===== src/rtl/col_frame_sequencer.sv =====
// Frame-level controller for the column-streaming pixel pipeline: init pulse, tail handshake,
// column counting, frame/error flags and stall watchdog. Define COL_FRAME_SEQ_AUTO_RESTART_EN
// to restart a new frame automatically one cycle after each clean frame completes.
module col_frame_sequencer #(
  parameter int unsigned NUM_COLS    = 256,
  parameter int unsigned INIT_CYCLES = 2,
  parameter int unsigned TIMEOUT     = 1023,
  parameter int unsigned CW          = 8
) (
  input  logic          clock,
  input  logic          reset,
  input  logic          start,
  input  logic          sink_ready,
  input  logic          stage_rdy,
  input  logic          stage_last,
  output logic          init,
  output logic          sink_req,
  output logic          col_accept,
  output logic [CW-1:0] col_idx,
  output logic          busy,
  output logic          frame_done,
  output logic          err_count,
  output logic          err_timeout,
  output logic [15:0]   frame_cnt
);

  typedef enum logic [2:0] {
    S_IDLE,
    S_INIT,
    S_RUN,
    S_DONE,
    S_ERR
  } state_e;

  localparam logic [3:0]    INIT_LOAD = 4'(INIT_CYCLES);
  localparam logic [CW:0]   COLS_W    = (CW+1)'(NUM_COLS);
  localparam logic [CW-1:0] LAST_IDX  = CW'(NUM_COLS - 1);
  localparam logic [16:0]   TIMEOUT_W = 17'(TIMEOUT);

  state_e        state_q, state_d;
  logic [3:0]    init_cnt_q, init_cnt_d;
  logic [CW-1:0] col_cnt_q, col_cnt_d;
  logic [15:0]   wdog_q, wdog_d;
  logic          init_q, init_d;
  logic          busy_q, busy_d;
  logic          col_accept_q, col_accept_d;
  logic [CW-1:0] col_idx_q, col_idx_d;
  logic          frame_done_q, frame_done_d;
  logic          err_count_q, err_count_d;
  logic          err_timeout_q, err_timeout_d;
  logic [15:0]   frame_cnt_q, frame_cnt_d;

  logic          accept;
  logic          stall;
  logic          launch;
  logic          done_exit;

  assign sink_req = (state_q == S_RUN) && sink_ready;
  assign accept   = sink_req && stage_rdy;
  assign stall    = sink_req && !stage_rdy;

`ifdef COL_FRAME_SEQ_AUTO_RESTART_EN
  assign done_exit = 1'b1;
`else
  assign done_exit = start;
`endif

  // NOTE: every signal written here gets a default first, so no path leaves one unassigned
  // and no latch is inferred.
  always_comb begin
    state_d       = state_q;
    init_cnt_d    = init_cnt_q;
    col_cnt_d     = col_cnt_q;
    wdog_d        = wdog_q;
    col_accept_d  = 1'b0;
    col_idx_d     = col_idx_q;
    frame_done_d  = 1'b0;
    err_count_d   = err_count_q;
    err_timeout_d = err_timeout_q;
    frame_cnt_d   = frame_cnt_q;
    launch        = 1'b0;

    unique case (state_q)
      S_IDLE: launch = start;
      S_INIT: begin
        if (init_cnt_q <= 4'd1) state_d = S_RUN;
        else                    init_cnt_d = init_cnt_q - 4'd1;
      end
      S_RUN: begin
        if (accept) begin
          col_accept_d = 1'b1;
          col_idx_d    = col_cnt_q;
          col_cnt_d    = col_cnt_q + 1'b1;
          wdog_d       = '0;
          if (stage_last) begin
            if (({1'b0, col_cnt_q} + 1'b1) == COLS_W) begin
              state_d      = S_DONE;
              frame_done_d = 1'b1;
              frame_cnt_d  = frame_cnt_q + 16'd1;
            end else begin
              state_d     = S_ERR;
              err_count_d = 1'b1;
            end
          end else if (col_cnt_q == LAST_IDX) begin
            // Column beyond the frame without last_col: overrun.
            state_d     = S_ERR;
            err_count_d = 1'b1;
          end
        end else if (stall) begin
          if (({1'b0, wdog_q} + 17'd1) == TIMEOUT_W) begin
            state_d       = S_ERR;
            err_timeout_d = 1'b1;
            wdog_d        = '0;
          end else begin
            wdog_d = wdog_q + 16'd1;
          end
        end else begin
          wdog_d = '0;
        end
      end
      S_DONE:  launch = done_exit;
      S_ERR:   launch = start;
      default: state_d = S_IDLE;
    endcase

    if (launch) begin
      state_d       = S_INIT;
      init_cnt_d    = INIT_LOAD;
      col_cnt_d     = '0;
      wdog_d        = '0;
      err_count_d   = 1'b0;
      err_timeout_d = 1'b0;
    end

    init_d = (state_d == S_INIT);
    busy_d = (state_d == S_INIT) || (state_d == S_RUN);
  end

  // NOTE: state registers use non-blocking assignments so every flop samples pre-edge values.
  always_ff @(posedge clock) begin
    if (reset) begin
      state_q       <= S_IDLE;
      init_cnt_q    <= '0;
      col_cnt_q     <= '0;
      wdog_q        <= '0;
      init_q        <= 1'b0;
      busy_q        <= 1'b0;
      col_accept_q  <= 1'b0;
      col_idx_q     <= '0;
      frame_done_q  <= 1'b0;
      err_count_q   <= 1'b0;
      err_timeout_q <= 1'b0;
      frame_cnt_q   <= '0;
    end else begin
      state_q       <= state_d;
      init_cnt_q    <= init_cnt_d;
      col_cnt_q     <= col_cnt_d;
      wdog_q        <= wdog_d;
      init_q        <= init_d;
      busy_q        <= busy_d;
      col_accept_q  <= col_accept_d;
      col_idx_q     <= col_idx_d;
      frame_done_q  <= frame_done_d;
      err_count_q   <= err_count_d;
      err_timeout_q <= err_timeout_d;
      frame_cnt_q   <= frame_cnt_d;
    end
  end

  assign init        = init_q;
  assign busy        = busy_q;
  assign col_accept  = col_accept_q;
  assign col_idx     = col_idx_q;
  assign frame_done  = frame_done_q;
  assign err_count   = err_count_q;
  assign err_timeout = err_timeout_q;
  assign frame_cnt   = frame_cnt_q;

endmodule


===== config.mk =====
export PLATFORM = ihp-sg13g2
export DESIGN_NAME = col_frame_sequencer
export DESIGN_NICKNAME = d
export VERILOG_FILES = /design/src/rtl/col_frame_sequencer.sv
export SDC_FILE = /design/constraint.sdc
export NUM_CORES = 1
export LEC_CHECK = 0
export BUFFER_PORTS_ARGS = -buffer_cell sg13g2_buf_2
export CAP_MARGIN = 15
export CORE_MARGIN = 20
export CORE_UTILIZATION = 63
export DETAILED_ROUTE_END_ITERATION = 6
export GPL_TIMING_DRIVEN = 0
export MAX_ROUTING_LAYER = Metal4
export PLACE_DENSITY = 0.87
export RECOVER_POWER = 25
export SLEW_MARGIN = 20
export SYNTH_ARGS = -nofsm -noshare
export SYNTH_HDL_FRONTEND = slang
export SYNTH_SLANG_ARGS = --single-unit

===== constraint.sdc =====
create_clock -name clock -period 3.75 [get_ports clock]
set_clock_uncertainty 0.15 [all_clocks]
set_input_delay 0 -clock clock [delete_from_list [all_inputs] [get_ports clock]]
set_output_delay 0 -clock clock [all_outputs]
set_load 0.01 [all_outputs]

===== ihp-sg13g2_excerpts/config.mk =====
# Excerpt of ihp-sg13g2/config.mk
# A value set with ?= is a default, which the design's own settings replace.
export DONT_USE_CELLS += \
sg13g2_lgcp_1 \
sg13g2_sighold \
sg13g2_slgcp_1 \
sg13g2_dfrbp_2
export IO_PLACER_V ?= Metal2
export IO_PLACER_H ?= Metal3
export CORE_MARGIN ?= 17.5
export PLACE_DENSITY ?= 0.65
export MIN_ROUTING_LAYER    ?= Metal2
export MAX_ROUTING_LAYER    ?= Metal5

===== ihp-sg13g2_excerpts/tech.lef =====
# Excerpt of ihp-sg13g2/lef/sg13g2_tech.lef
LAYER Metal2
  TYPE ROUTING ;
  DIRECTION VERTICAL ;
  PITCH 0.48 ;
  WIDTH 0.20 ;
END Metal2
LAYER Metal3
  TYPE ROUTING ;
  DIRECTION HORIZONTAL ;
  PITCH 0.42 ;
  WIDTH 0.20 ;
END Metal3
LAYER Metal4
  TYPE ROUTING ;
  DIRECTION VERTICAL ;
  PITCH 0.48 ;
  WIDTH 0.20 ;
END Metal4
LAYER Metal5
  TYPE ROUTING ;
  DIRECTION HORIZONTAL ;
  PITCH 0.42 ;
  WIDTH 0.20 ;
END Metal5
# Excerpt of ihp-sg13g2/lef/sg13g2_stdcell.lef
SITE CoreSite
  CLASS CORE ;
  SIZE 0.48 BY 3.78 ;
END CoreSite

===== ihp-sg13g2_excerpts/setRC.tcl =====
# Excerpt of ihp-sg13g2/setRC.tcl
# kohm/um and pF/um, for estimates until the routed wires are extracted.
set_layer_rc -layer Metal2 -resistance 2.53519E-03 -capacitance 1.69121E-04
set_layer_rc -layer Metal3 -resistance 1.54329E-03 -capacitance 1.82832E-04
set_layer_rc -layer Metal4 -resistance 6.31424E-04 -capacitance 1.66454E-04
set_layer_rc -layer Metal5 -resistance 6.84051E-04 -capacitance 8.57431E-05
set_wire_rc -signal -resistance 2.07259E-03 -capacitance 1.73072E-04
set_wire_rc -clock -resistance 2.48603E-03 -capacitance 1.44812E-04

===== ihp-sg13g2_excerpts/cells.lib =====
/* Parts of the Liberty data used for synthesis and timing (excerpt, values as in the source).
   Cells: for some kinds of gate, the type with the most total area after synthesis of the first
   run. Some cells of the worst setup path after synthesis of the first run are included. Some of
   that path's arcs have their delay table, with only the index points near the path's slews and
   loads. Of an arc's conditions, only those that set its delay on the path are kept. Further tables
   are examples, with their first few index points only. Everything else is left out. */
/* ihp-sg13g2/lib/sg13g2_stdcell_typ_1p20V_25C.lib */
library (sg13g2_stdcell_typ_1p20V_25C) {
  delay_model : table_lookup;
  capacitive_load_unit (1,pf);
  leakage_power_unit : "1pW";
  time_unit : "1ns";
  voltage_unit : "1V";
  input_threshold_pct_fall : 50;
  input_threshold_pct_rise : 50;
  nom_temperature : 25;
  nom_voltage : 1.2;
  output_threshold_pct_fall : 50;
  output_threshold_pct_rise : 50;
  slew_lower_threshold_pct_fall : 20;
  slew_lower_threshold_pct_rise : 20;
  slew_upper_threshold_pct_fall : 80;
  slew_upper_threshold_pct_rise : 80;
  operating_conditions (sg13g2_stdcell_typ_1p20V_25C) {
    process : 1;
    temperature : 25;
    voltage : 1.2;
  }
  lu_table_template (TIMING_DELAY_7x7ds1) {
    variable_1 : input_net_transition;
    variable_2 : total_output_net_capacitance;
  }
  power_lut_template (passive_POWER_7x1ds1) {
    variable_1 : input_transition_time;
  }
  cell (sg13g2_and3_1) {
    area : 12.7008;
    pin (X) {
      direction : "output";
      function : "(A*B*C)";
      timing () {
        related_pin : "B";
        timing_sense : positive_unate;
        timing_type : combinational;
        cell_rise (TIMING_DELAY_7x7ds1) {
          index_1 ("0.0186, 0.0966");
          index_2 ("0.001, 0.0234");
          values ( \
            "0.0991048, 0.174572", \
            "0.129781, 0.205969" \
          );
        }
      }
    }
    pin (A) {
      direction : "input";
      capacitance : 0.00253572;
    }
    pin (B) {
      direction : "input";
      capacitance : 0.00251441;
    }
    pin (C) {
      direction : "input";
      capacitance : 0.00252248;
    }
  }
  cell (sg13g2_dfrbpq_1) {
    area : 48.9888;
    cell_leakage_power : 510.516;
    pin (Q) {
      direction : "output";
      function : "IQ";
      timing () {
        related_pin : "CLK";
        timing_sense : non_unate;
        timing_type : rising_edge;
        cell_rise (TIMING_DELAY_7x7ds1) {
          index_1 ("0.0186, 0.0966");
          index_2 ("0.001, 0.0234");
          values ( \
            "0.156312, 0.221556", \
            "0.193883, 0.259702" \
          );
        }
      }
    }
    pin (CLK) {
      direction : "input";
      capacitance : 0.00276968;
      internal_power () {
        rise_power (passive_POWER_7x1ds1) {
          index_1 ("0.0186, 0.0966, 0.174");
          values ( \
            "0.0110468, 0.0106605, 0.0106869" \
          );
        }
      }
    }
    pin (D) {
      direction : "input";
      capacitance : 0.00141962;
    }
    pin (RESET_B) {
      direction : "input";
      capacitance : 0.00508666;
    }
    ff (IQ,IQN) {
      clear : "RESET_B'";
      clocked_on : "CLK";
      next_state : "D";
    }
  }
  cell (sg13g2_nand3_1) {
    area : 9.072;
    cell_leakage_power : 87.1848;
    pin (Y) {
      direction : "output";
      function : "!(A*B*C)";
    }
    pin (A) {
      direction : "input";
      capacitance : 0.00287977;
    }
    pin (B) {
      direction : "input";
      capacitance : 0.00300949;
    }
    pin (C) {
      direction : "input";
      capacitance : 0.00297917;
    }
  }
  cell (sg13g2_nand4_1) {
    area : 10.8864;
    pin (Y) {
      direction : "output";
      function : "!(A*B*C*D)";
      timing () {
        related_pin : "D";
        timing_sense : negative_unate;
        timing_type : combinational;
        cell_fall (TIMING_DELAY_7x7ds1) {
          index_1 ("0.0186, 0.0966");
          index_2 ("0.001, 0.0234");
          values ( \
            "0.0829563, 0.26089", \
            "0.108794, 0.289985" \
          );
        }
      }
    }
    pin (A) {
      direction : "input";
      capacitance : 0.00287103;
    }
    pin (B) {
      direction : "input";
      capacitance : 0.00301034;
    }
    pin (C) {
      direction : "input";
      capacitance : 0.00302907;
    }
    pin (D) {
      direction : "input";
      capacitance : 0.00299934;
    }
  }
  cell (sg13g2_nor2_1) {
    area : 7.2576;
    cell_leakage_power : 82.9235;
    pin (Y) {
      direction : "output";
      function : "!(A+B)";
      timing () {
        related_pin : "B";
        timing_sense : negative_unate;
        timing_type : combinational;
        cell_rise (TIMING_DELAY_7x7ds1) {
          index_1 ("0.0186, 0.0966");
          index_2 ("0.001, 0.0234");
          values ( \
            "0.0354437, 0.167884", \
            "0.0583183, 0.203188" \
          );
        }
      }
    }
    pin (A) {
      direction : "input";
      capacitance : 0.00304068;
    }
    pin (B) {
      direction : "input";
      capacitance : 0.00291906;
    }
  }
  cell (sg13g2_xor2_1) {
    area : 14.5152;
    pin (X) {
      direction : "output";
      function : "(A^B)";
      timing () {
        related_pin : "B";
        timing_sense : positive_unate;
        timing_type : combinational;
        when : "!A";
        cell_fall (TIMING_DELAY_7x7ds1) {
          index_1 ("0.0966, 0.174");
          index_2 ("0.001, 0.0234");
          values ( \
            "0.112178, 0.174534", \
            "0.133433, 0.197358" \
          );
        }
      }
    }
    pin (A) {
      direction : "input";
      capacitance : 0.00574527;
    }
    pin (B) {
      direction : "input";
      capacitance : 0.00513561;
    }
  }
}

# --- After elaboration in Yosys (flattened, before gate mapping) ---
# Index checks and enable logic that the tools add are counted.
totals:
  regBits: 61
  latch_bits: 0
  ramBits: 0
  rom_bits: 0
  in_bits: 6
  out_inout_bits: 31
  word_cells: 74
  mem_count: 0
classes:
  addsub: 6
  n_mul: 0
  div: 0
  order_cmp: 1
  eq_ne: 11
  shift: 0
  muxes: 21
  bitwise_logic: 4
  n_reduce_logical: 18
ops:
  columns: ["op", "n"]
  rows:
  - ["16-bit 2-to-1 mux", 3]
  - ["16-bit by 1-bit adder with 16-bit output (second input constant)", 2]
  - ["3-bit 2-to-1 mux", 8]
  - ["16-bit by 1-bit adder with 17-bit output (second input constant)", 1]
  - ["17-bit by 10-bit == test with 1-bit output (second input constant)", 1]
  - ["4-bit AND reduction", 3]
  - ["8-bit by 1-bit adder with 9-bit output (second input constant)", 1]
  - ["3-bit by 2-bit == test with 1-bit output (second input constant)", 3]
  - ["9-bit == test (second input constant)", 1]
  - ["3-bit case mux with 3 select lines", 1]
  - ["8-bit by 1-bit adder with 8-bit output (second input constant)", 1]
  - ["8-bit == test (second input constant)", 1]
  - ["3-bit by 1-bit == test with 1-bit output (second input constant)", 2]
  - ["1-bit 2-to-1 mux", 6]
  - ["2-bit 2-to-1 mux", 3]
  - ["2-bit AND reduction", 3]
  - ["4-bit by 1-bit less-or-equal comparator with 1-bit output (second input constant)", 1]
  - ["2-bit != test (second input constant)", 2]
  - ["1-bit NOT", 4]
  - ["2-bit nonzero test", 2]
  - ["2-bit OR reduction", 2]
  - ["4-bit OR reduction", 1]
  - ["4-bit by 1-bit subtractor with 4-bit output (second input constant)", 1]
  - ["3-bit == test (second input constant)", 1]
  - ["other kinds (5)", 7]

# --- Longest topological paths before layout ---
# Gate-level depths: netlist of the first run.
logic_depth:
  ltp_word: 9
  mapped_depth: 10
  depth_no_buf: 6

# --- Least setup slack after synthesis of the first run ---
# No wires, ideal clock.
synth_timing:
  kind: "register -> register"
  startpoint: "register state_q[1]"
  endpoint: "register frame_cnt_q[13] (netlist: frame_cnt[13])"
  setup_time_ns: 0.122
  arrival_time_ns: 1.182
  required_time_ns: 3.478
  path_slack_ns: 2.296
  stages_incl_launch_ff: 11
  n_path_buf: 4
  period_less_slack_ns: 1.454
  path_cell_list: "dfrbpq_1 buf_8 nor2b_2 and3_1 buf_2 and4_1 buf_2 buf_8 nand4_1 xor2_1 nor2_1"
synth_via:
  elab_chain_cells: 4
synth_lines:
  columns: ["element", "line", "rtl"]
  rows:
  - ["from (decl)", "40", "state_e state_q, state_d;"]
  - ["from (signal assigned)", "155", "state_q <= state_d;"]
  - ["3-bit by 2-bit == test with 1-bit output *", "58, 83", null]
  - ["1-bit logical AND", "58", "assign sink_req = (state_q == S_RUN) && sink_ready;"]
  - ["1-bit logical AND", "59", "assign accept = sink_req && stage_rdy;"]
  - ["4-bit AND reduction (no source line) *", null, null]
  - ["to (signal assigned)", "166", "frame_cnt_q <= frame_cnt_d;"]
  - ["to (decl)", "51", "logic [15:0] frame_cnt_q, frame_cnt_d;"]
# Every way passes the cells marked *; elsewhere a longest branch is shown, timed or not.
# A chain may end at the register's enable or synchronous reset.

# --- Worst setup path after layout of the first run ---
layout_timing:
  startpoint: "register state_q[1]"
  endpoint: "register wdog_q[9]"
layout_via:
  elab_chain_cells: 5
  word_cells_on_any_way: 12
  classes_between: "3 x eq/ne; 3 x mux; 6 x reduce/logical"
layout_lines:
  columns: ["element", "line", "rtl"]
  rows:
  - ["3-bit by 2-bit == test with 1-bit output", "58, 83", null]
  - ["1-bit logical AND", "58", null]
  - ["1-bit logical AND", "60", "assign stall = sink_req && !stage_rdy;"]
  - ["16-bit 2-to-1 mux", "109", "end else if (stall) begin"]
  - ["16-bit 2-to-1 mux", "90", "if (accept) begin"]
  - ["to (signal assigned)", "158", "wdog_q <= wdog_d;"]
  - ["to (decl)", "43", "logic [15:0] wdog_q, wdog_d;"]
# Parallel ways exist; a longest one is shown, timed or not.

# --- Use of the excerpt's cells after synthesis of the first run ---
synth_cell_usage:
  columns: ["lib_cell", "n", "area_um2"]
  rows:
  - ["dfrbpq_1", 61, 2988.3]
  - ["nor2_1", 53, 384.7]
  - ["nand3_1", 32, 290.3]
  - ["xor2_1", 20, 290.3]
  - ["nand4_1", 16, 174.2]
  - ["and3_1", 7, 88.9]
  - ["other types (21)", 180, 1643.6]
  - ["total", 369, 5860.2]

# --- Cell delays on the worst setup path before layout of the first run ---
# No wires, ideal clock.
synth_path_start:
  kind: "register -> register"
  launch_clock_arrival_ns: 0.0000
synth_path_arcs:
  columns: ["lib_cell", "arc", "edges", "input_slew_ns", "fanout", "load_pF", "arc_delay_ns", "t_out_ns"]
  rows:
  - ["dfrbpq_1", "CLK->Q", "rise->rise", 0.0000, 1, 0.0087, 0.1698, 0.1698]
  - ["buf_8", "A->X", "rise->rise", 0.0467, 10, 0.0280, 0.0801, 0.2499]
  - ["nor2b_2", "B_N->Y", "rise->rise", 0.0286, 3, 0.0088, 0.1064, 0.3563]
  - ["and3_1", "B->X", "rise->rise", 0.0616, 1, 0.0027, 0.1216, 0.4779]
  - ["buf_2", "A->X", "rise->rise", 0.0320, 5, 0.0142, 0.0827, 0.5606]
  - ["and4_1", "C->X", "rise->rise", 0.0410, 1, 0.0027, 0.1500, 0.7106]
  - ["buf_2", "A->X", "rise->rise", 0.0383, 5, 0.0212, 0.0966, 0.8072]
  - ["buf_8", "A->X", "rise->rise", 0.0548, 10, 0.0330, 0.0860, 0.8933]
  - ["nand4_1", "D->Y", "rise->fall", 0.0314, 1, 0.0050, 0.1195, 1.0128]
  - ["xor2_1", "B->X", "fall->fall", 0.1096, 1, 0.0028, 0.1209, 1.1337]
  - ["nor2_1", "B->Y", "fall->rise", 0.0540, 1, 0.0014, 0.0484, 1.1820]
synth_capture:
  arrival_time_ns: 1.1820
  required_time_ns: 3.4778
  path_slack_ns: 2.2958

==> summary.txt, run 1 <==
Setup path
  • Reg2Reg Depth: 12
  • Worst path depth: 12
  • Gate family responsible for the most delay along the worst path: buffers and inverters
  • R2R Path Start: state_q[1]$_SDFF_PP0_
  • CP required: 3.81 ns
  • Crit-path cells: buf_8 -> buf_1 -> nand2b_1 -> nor2_1 -> nand3b_1 -> buf_1 -> buf_1 -> buf_1 -> buf_1 -> nor4_1 -> a21oi_1 -> nand2_1
  • Crit-path max FO: 8
  • Crit path capture: wdog_q[9]$_SDFFE_PP0P_
  • Worst setup path startpoint: state_q[1]$_SDFF_PP0_
  • Buffer and inverter count on the worst path: 6
  • Slowest stage delay, CP: 0.23 ns
  • Master of the slowest instance on the critical path: nor2_1
  • Setup crit start kind: flip-flop
  • Most used cell along the critical path: buf_1
  • FF-to-FF setup slack: 1.70 ns
  • CP Data Arrival Time: 2.11 ns
  • Crit Path Class: reg2reg
  • Kind of end point of the critical path: flip-flop
  • RR Endpoint: wdog_q[9]$_SDFFE_PP0P_

Cells and area
  • Area grow syn2layout: 23.0%
  • Fin nets: 513
  • Final core occ: 82.8%
  • Share of cells above drive strength 1: 6.89%
  • Fill cell count: 371
  • Most frequent cells in the layout: dfrbpq_1 (61), tiehi (61), buf_1 (58)
  • Inserted Diodes: 0

GRT
  • GRT Util Overall: 12.1%
  • Number of global-route vias before repair: 2,931
  • Initial antenna violation count: 0
  • First-pass GRT wire length: roughly 18,000 microns
  • Grt ovf: 0
  • Largest net degree at the start of global routing: 17

CTS
  • Postcts setup bufs: 0
  • Max clock buf depth: 2
  • CTS H-tree depth: 4
  • Total CTS buffers: 17
  • Worst-path clk slew: 0.03 ns
  • CTS sink cnt: 61
  • TritonCTS clock tree: done
  • Clock latency on the worst-skew pair: 0.33 ns
  • Root buffer cell: buf_4

Timing
  • Final setup fails: 0
  • Final min period: 2.05 ns
  • Crit share post-route: 54.7%
  • Unrepaired setup endpoints after global routing: false
  • Measured slew at the worst slew-check pin: 0.314 ns
  • Final Slew Violations: 0
  • Max Freq: a little under 500 MHz
  • Worst hold margin: between 0.1 and 0.15 ns
  • Slew margin rel.: 87.5%
  • Max-fanout violation count: 1
  • Hold Vio Cnt, Final: 0
  • TNS Setup: 0 ns

Drt
  • Metal3 wire length: 4610 microns
  • Metal4 wire length: 570 microns
  • Wire length on Metal2: a little under 6000 microns
  • Routed WL: 10,900 microns
  • First-pass DRT Iterations: 4
  • Vias/cell: 5.84
  • Vias: 2,966
  • Routed WL per cell: between 20 and 25 microns
  • Top routing layer used: Metal4
  • Drt drc: 0
  • Remaining antenna violation count after routing: 0
  • DRT iter0 DRCs: 290

Job
  • Max-Cap Viols: 0

Floorplanning
  • Die area: 18,600 sq um
  • Rows: 24
  • Core footprint: 8710 sq um
  • Die height: 136 microns
  • Die X: 136 microns
  • Starting density of the core: slightly below 70%
  • IO Pins: 37
  • Tap Cells: 0

Power
  • Design Power: about 1500 uW
  • Pwr/cell area: just over 200 nW/um^2
  • Peak VDD IR: 2.06 mV
  • P_leak: 0.129 uW

Synth
  • Sequential share of the synthesized area: 51.0%
  • Syn Area/Cell: 15.9 sq um
  • Share of the synthesized area in the top cell type: between 50% and 60%
  • Top FF cell, synth: dfrbpq_1
  • FF+latch count, synth: 61
  • Mapped Cells: 369
  • Dominant cell type by area after synthesis: dfrbpq_1
  • Netlist cell types: 27
  • Ys Warns: 1
  • Synth top area cells: dfrbpq_1 (51%), nor2_1 (6.6%), nand3_1 (5.0%)
  • Cell area after synthesis: 5860 sq um

Place
  • Routability Congestion: a little under 0.6
  • Placed wire-length estimate: 8110 microns
  • Port Buffers: 35

Run status
  • Outcome: finished with violations
  • Failing checks: fanout limit

Worst hold path
  • Worst hold-check path type: reg2reg
registers in the layout, summed over array words and instances (netlist names):
register     flops
init             1
frame_cnt       16
init_cnt_q       4
col_accept       1
wdog_q          16
col_cnt_q        8
err_count        1
frame_done       1
state_q          3
busy             1
err_timeout      1
col_idx          8
repair_timing:
item                      4_1_cts  5_1_grt
hold buffers                    6        0
resized for setup               0        0
hold endpoints to repair       19        0
power breakdown:
| part | switching [uW] | internal, uW | total (uW) |
|---|---|---|---|
| clock network | 177 | 323 | 500 |
| logic | 41.6 | 21.8 | 63.5 |
| registers | 3.39 | 889 | 893 |
per-stage QoR:
step	instances	setup slack [ns]	area, sq um
floorplan	429	2.30	6300
global placement	464	2.08	6610
detailed placement	482	1.79	6740
CTS	508	1.77	7250
global route	508	1.62	7210
finish	508	1.70	7210
cell families after synthesis:
| kind of cell | Yosys count | synth area share, % |
|---|---|---|
| multiplexers | 1 | 0.310 |
| flip-flops | 61 | 51.0 |
| buffers and inverters | 33 | 4.33 |
| AO/OA/AOI/OAI | 42 | 6.71 |
| XOR/XNOR | 26 | 6.44 |
| other | 1 | 0.124 |
| AND/OR/NAND/NOR | 205 | 31.1 |
synthesized netlist by cell type (2+ instances only):
cell type	n
a21oi_1	25
a22oi_1	7
and2_1	7
and3_1	7
and4_1	7
buf_1	17
buf_2	2
buf_8	2
dfrbpq_1	61
inv_1	12
nand2_1	39
nand2b_1	4
nand3_1	32
nand3b_1	3
nand4_1	16
nor2_1	53
nor2b_1	5
nor3_1	16
nor4_1	8
o21ai_1	10
or2_1	6
xnor2_1	6
xor2_1	20
metal layers:
layer	GRT usage [%]	vias to the layer above
Metal4	0	0
Metal5	-	-
Metal1	-	1535
Metal2	22.6	1314
Metal3	13.3	117
worst reg2reg max path, stage by stage, from the launching register on:
cell      delay, ns
dfrbpq_1       0.19
buf_8          0.07
buf_1          0.15
nand2b_1       0.11
nor2_1         0.23
nand3b_1       0.13
buf_1          0.12
buf_1          0.16
buf_1          0.14
buf_1          0.18
nor4_1         0.19
a21oi_1        0.06
nand2_1        0.04
layout make-up:
cell class              count  area [sq um]  area share [%]
repair buffers             59           504            7.00
tie cells                  61           443            6.14
plain buffers              21           189            2.62
flip-flops and latches     61          2990            41.5
clock buffers              17           392            5.44
clock inverters             3          16.3           0.227
multi-input cells         274          2610            36.2
inverters                  12          65.3           0.906
worst min-delay path by stage:
| stage | depth (start not counted) | to | from |
|---|---|---|---|
| after CTS | 1 | init_cnt_q[3]$_SDFFE_PP0P_ | init_cnt_q[3]$_SDFFE_PP0P_ |
| after detailed placement | 1 | init | init$_SDFF_PP0_ |
| after global routing | 1 | init_cnt_q[3]$_SDFFE_PP0P_ | init_cnt_q[3]$_SDFFE_PP0P_ |
| after floorplan | 2 | sink_req | sink_ready |
| after global placement | 4 | sink_req | sink_ready |
| final | 1 | init_cnt_q[3]$_SDFFE_PP0P_ | init_cnt_q[3]$_SDFFE_PP0P_ |
Power figures use the tool's default switching activity.
==> run 2: changes to the inputs <==
--- a/config.mk
+++ b/config.mk
@@ -5,14 +5,15 @@
 export SDC_FILE = /design/constraint.sdc
 export NUM_CORES = 1
 export LEC_CHECK = 0
+export ABC_AREA = 1
 export BUFFER_PORTS_ARGS = -buffer_cell sg13g2_buf_2
 export CAP_MARGIN = 15
 export CORE_MARGIN = 20
-export CORE_UTILIZATION = 63
+export CORE_UTILIZATION = 52
 export DETAILED_ROUTE_END_ITERATION = 6
 export GPL_TIMING_DRIVEN = 0
 export MAX_ROUTING_LAYER = Metal4
-export PLACE_DENSITY = 0.87
+export PLACE_DENSITY = 0.77
 export RECOVER_POWER = 25
 export SLEW_MARGIN = 20
 export SYNTH_ARGS = -nofsm -noshare
==> constraint.sdc (replaced) <==
create_clock -name clock -period 1.88 [get_ports clock]
set_clock_uncertainty 0.15 [all_clocks]
set_input_delay 0 -clock clock [delete_from_list [all_inputs] [get_ports clock]]
set_output_delay 0 -clock clock [all_outputs]
set_load 0.01 [all_outputs]
==> run 2 against run 1 <==
  * Count of clock-buffer cells in the layout is the same
  * Non-clock buffer count up 19
  * Combinational power up 44%
  * The run ends with fanout limit, setup timing unresolved
  * First-iteration DRC count is 38% lower
  * Setup slack worse by 1.8 ns
  * Synthesized cell count is 1.6% lower
  * Critical path depth rose by 5
  * Area after synthesis decreased by 5.0%
  * Power rose by 98%
  * Cell count increased by 5.1%
  * Worst hold slack gained 0.012 ns
==> summary.txt, run 2 <==
Synth
  • Cell area after synthesis: 5560 sq um
  • Cell with the most instances after synthesis: dfrbpq_1
  • Top cells by count, synth: dfrbpq_1 (61), nor2_1 (53), inv_1 (45), nand2_1 (45), nor3_1 (31)
  • Share of the synthesized area in the top cell type: 53.7%
  • Sequential share of the synthesized area: 53.7%
  • Top FF cell, synth: dfrbpq_1
  • Ys Warns: 1
  • Dominant cell type by area after synthesis: dfrbpq_1
  • FF+latch count, synth: between 60 and 70
  • Synth top area cells: dfrbpq_1 (54%), nor2_1 (6.9%), nand2_1 (5.9%)
  • Netlist cell types: 31
  • Syn Area/Cell: 15.3 sq um
  • Mapped Cells: 363

GRT
  • GRT Util Overall: 10.2%
  • Number of global-route vias before repair: 2,765
  • Grt ovf: 0
  • Initial antenna violation count: 0
  • Largest net degree at the start of global routing: 17
  • First-pass GRT wire length: 16,600 microns

Cells and area
  • Most common cell after layout, fill and taps aside: buf_1
  • Fin nets: about 540
  • Finished Layout Cells: 534
  • Area grow syn2layout: 30.4%
  • Fill cell count: 482
  • Most frequent cells in the layout: buf_1 (69), tiehi (61), dfrbpq_1 (56)
  • Share of cells above drive strength 1: 16.5%
  • Inserted Diodes: 0

CTS
  • Max clock buf depth: 2
  • Total CTS buffers: 17
  • Root buffer cell: buf_4
  • Worst-path clk slew: 0.03 ns
  • TritonCTS clock tree: done
  • Clock latency on the worst-skew pair: 0.33 ns
  • CTS H-tree depth: 4
  • CTS sink cnt: 61

Drt
  • Drt drc: 0
  • Routed WL: roughly 11,000 microns
  • Routed WL per cell: 19.8 microns
  • Metal3 wire length: 4230 microns
  • Metal4 wire length: 515 microns
  • Vias/cell: 5.28
  • Remaining antenna violation count after routing: 0
  • First-pass DRT Iterations: 4
  • Wire length on Metal2: 5850 microns
  • DRT iter0 DRCs: 180
  • Vias: ~2,800
  • Top routing layer used: Metal4

Job
  • Max-Cap Viols: 0

Floorplanning
  • Core footprint: just over 10,000 sq um
  • Die height: around 140 microns
  • Die X: 143 microns
  • Rows: 26
  • Die area: about 20,000 sq um
  • Tap Cells: 0
  • Starting density of the core: between 50% and 60%
  • IO Pins: 37

Timing
  • Hold Vio Cnt, Final: 0
  • Final setup fails: 11
  • Crit share post-route: 105%
  • Measured slew at the worst slew-check pin: 0.347 ns
  • Final min period: 1.97 ns
  • Max-fanout violation count: 1
  • Max Freq: just over 500 MHz
  • Final Slew Violations: 0
  • Slew margin rel.: 86.2%
  • Unrepaired setup endpoints after global routing: true
  • Setup WS post-layout: -0.0860 ns

Setup path
  • Worst setup path startpoint: wdog_q[2]$_SDFFE_PP0P_
  • Crit-path cells: nand2_2 -> nor2_2 -> nand3_1 -> nor3_2 -> nand3_1 -> buf_1 -> nor2_1 -> nand3_1 -> nand2_1 -> nand2_1 -> nand2_1 -> nor2_2 -> nand2_1 -> nand2_2 -> inv_4 -> nand3b_1 -> a21oi_1
  • Worst path depth: 17
  • FF-to-FF setup slack: -0.09 ns
  • Setup crit start kind: flip-flop
  • R2R Path Start: wdog_q[2]$_SDFFE_PP0P_
  • Crit Path Class: reg2reg
  • Kind of end point of the critical path: flip-flop
  • Slowest stage delay, CP: about 0.20 ns
  • Crit path capture: wdog_q[8]$_SDFFE_PP0P_
  • Master of the slowest instance on the critical path: dfrbpq_2
  • Buffer and inverter count on the worst path: 2
  • Most used cell along the critical path: nand2_1
  • CP Data Arrival Time: between 2 and 2.5 ns
  • Crit-path max FO: 6
  • RR Endpoint: wdog_q[8]$_SDFFE_PP0P_
  • Gate family responsible for the most delay along the worst path: simple AND/OR/NAND/NOR gates
  • Reg2Reg Depth: 17
  • CP required: 1.94 ns

Place
  • Port Buffers: 35
  • Placed wire-length estimate: 7480 microns
  • Routability Congestion: 0.610
  • Worst slack, placed: -0.191 ns
  • Placed cell count: 465

Power
  • Pwr/cell area: ~400 nW/um^2
  • Peak VDD IR: between 4 and 5 mV
  • P_leak: 0.217 uW

Run status
  • Failing checks: fanout limit, setup timing
  • Outcome: finished with violations

Worst hold path
  • Worst hold-check path type: reg2reg
run 2: changes by cell type in the layout (fill, tap and decap cells not counted), moves of 10 or more:
| cell | previous run | this run |
|---|---|---|
| nand2_2 | 0 | 14 |
| nand3_1 | 32 | 22 |
| inv_1 | 15 | 47 |
| nand4_1 | 16 | 5 |
| buf_1 | 58 | 69 |
| nor3_1 | 16 | 29 |
| xor2_1 | 20 | 3 |
run 2: power breakdown:
group	switching [uW]	internal [uW]
combinational	61.2	30.4
sequential	4.81	1770
clock	365	645
run 2: worst min path at each step:
stage	cells past startpoint	from	to	slack [ns]
2_1_floorplan	2	sink_ready	sink_req	-0.06
3_3_place_gp	3	stage_last	frame_done$_SDFF_PP0_	0.08
3_5_place_dp	1	frame_done$_SDFF_PP0_	frame_done	0.08
4_1_cts	2	init_cnt_q[3]$_SDFFE_PP0P_	init_cnt_q[3]$_SDFFE_PP0P_	0.14
5_1_grt	2	init_cnt_q[3]$_SDFFE_PP0P_	init_cnt_q[3]$_SDFFE_PP0P_	0.17
6_report	2	init_cnt_q[3]$_SDFFE_PP0P_	init_cnt_q[3]$_SDFFE_PP0P_	0.15
run 2: per-layer routing:
| metal | GRT usage (%) | vias up |
|---|---|---|
| Metal5 | - | - |
| Metal1 | - | 1512 |
| Metal4 | 0 | 0 |
| Metal3 | 10.5 | 90 |
| Metal2 | 20.2 | 1216 |
run 2: cell families (layout without fill, tap and decap cells):
group           after synthesis  count (layout)  synth area share [%]
flops                        61              61                  53.7
xor+xnor                      9               9                  2.35
buf+inv                      59             170                  6.55
compound gates               43              43                  7.30
other cells                   1              61                 0.130
simple gates                190             190                  30.0
run 2: worst reg2reg max path, stage by stage (launching register included):
cell and delay [ns]:
dfrbpq_2 0.20, nand2_2 0.08, nor2_2 0.09, nand3_1 0.13, nor3_2 0.14, nand3_1 0.18, buf_1 0.11, nor2_1 0.06
nand3_1 0.11, nand2_1 0.08, nand2_1 0.06, nand2_1 0.05, nor2_2 0.04, nand2_1 0.07, nand2_2 0.09, inv_4 0.07
nand3b_1 0.09, a21oi_1 0.07
run 2: area by class of cell:
type / count / area [sq um] / share of cell area, %
plain buffers: 8 / 65.3 / 0.900
clock buffers: 17 / 392 / 5.40
clock inverters: 3 / 16.3 / 0.225
inverters: 51 / 301 / 4.15
multi-input cells: 242 / 2260 / 31.1
flip-flops and latches: 61 / 3000 / 41.3
tie cells: 61 / 443 / 6.10
repair buffers: 91 / 784 / 10.8
run 2: repair_timing:
item	CTS	global route
gates cloned	0	0
gates resized for setup	7	13
hold endpoints to repair	48	0
pin swaps	11	21
hold buffers	7	0
setup buffers	29	21
endpoints found under the setup margin	22	29
run 2: stage by stage:
step            TNS, ns  utilization (%)  hold WS [ns]  total power, uW  cell area, sq um
2_1_floorplan         0                -       -0.0629             1850              6000
3_3_place_gp     -0.368             62.3        0.0782             1870              6320
3_5_place_dp      -1.30             62.8        0.0799             1870              6370
4_1_cts        -0.00243             70.3         0.141             2890              7130
5_1_grt           -3.05             71.5         0.167             2960              7250
6_report         -0.576             71.5         0.148             2880              7250
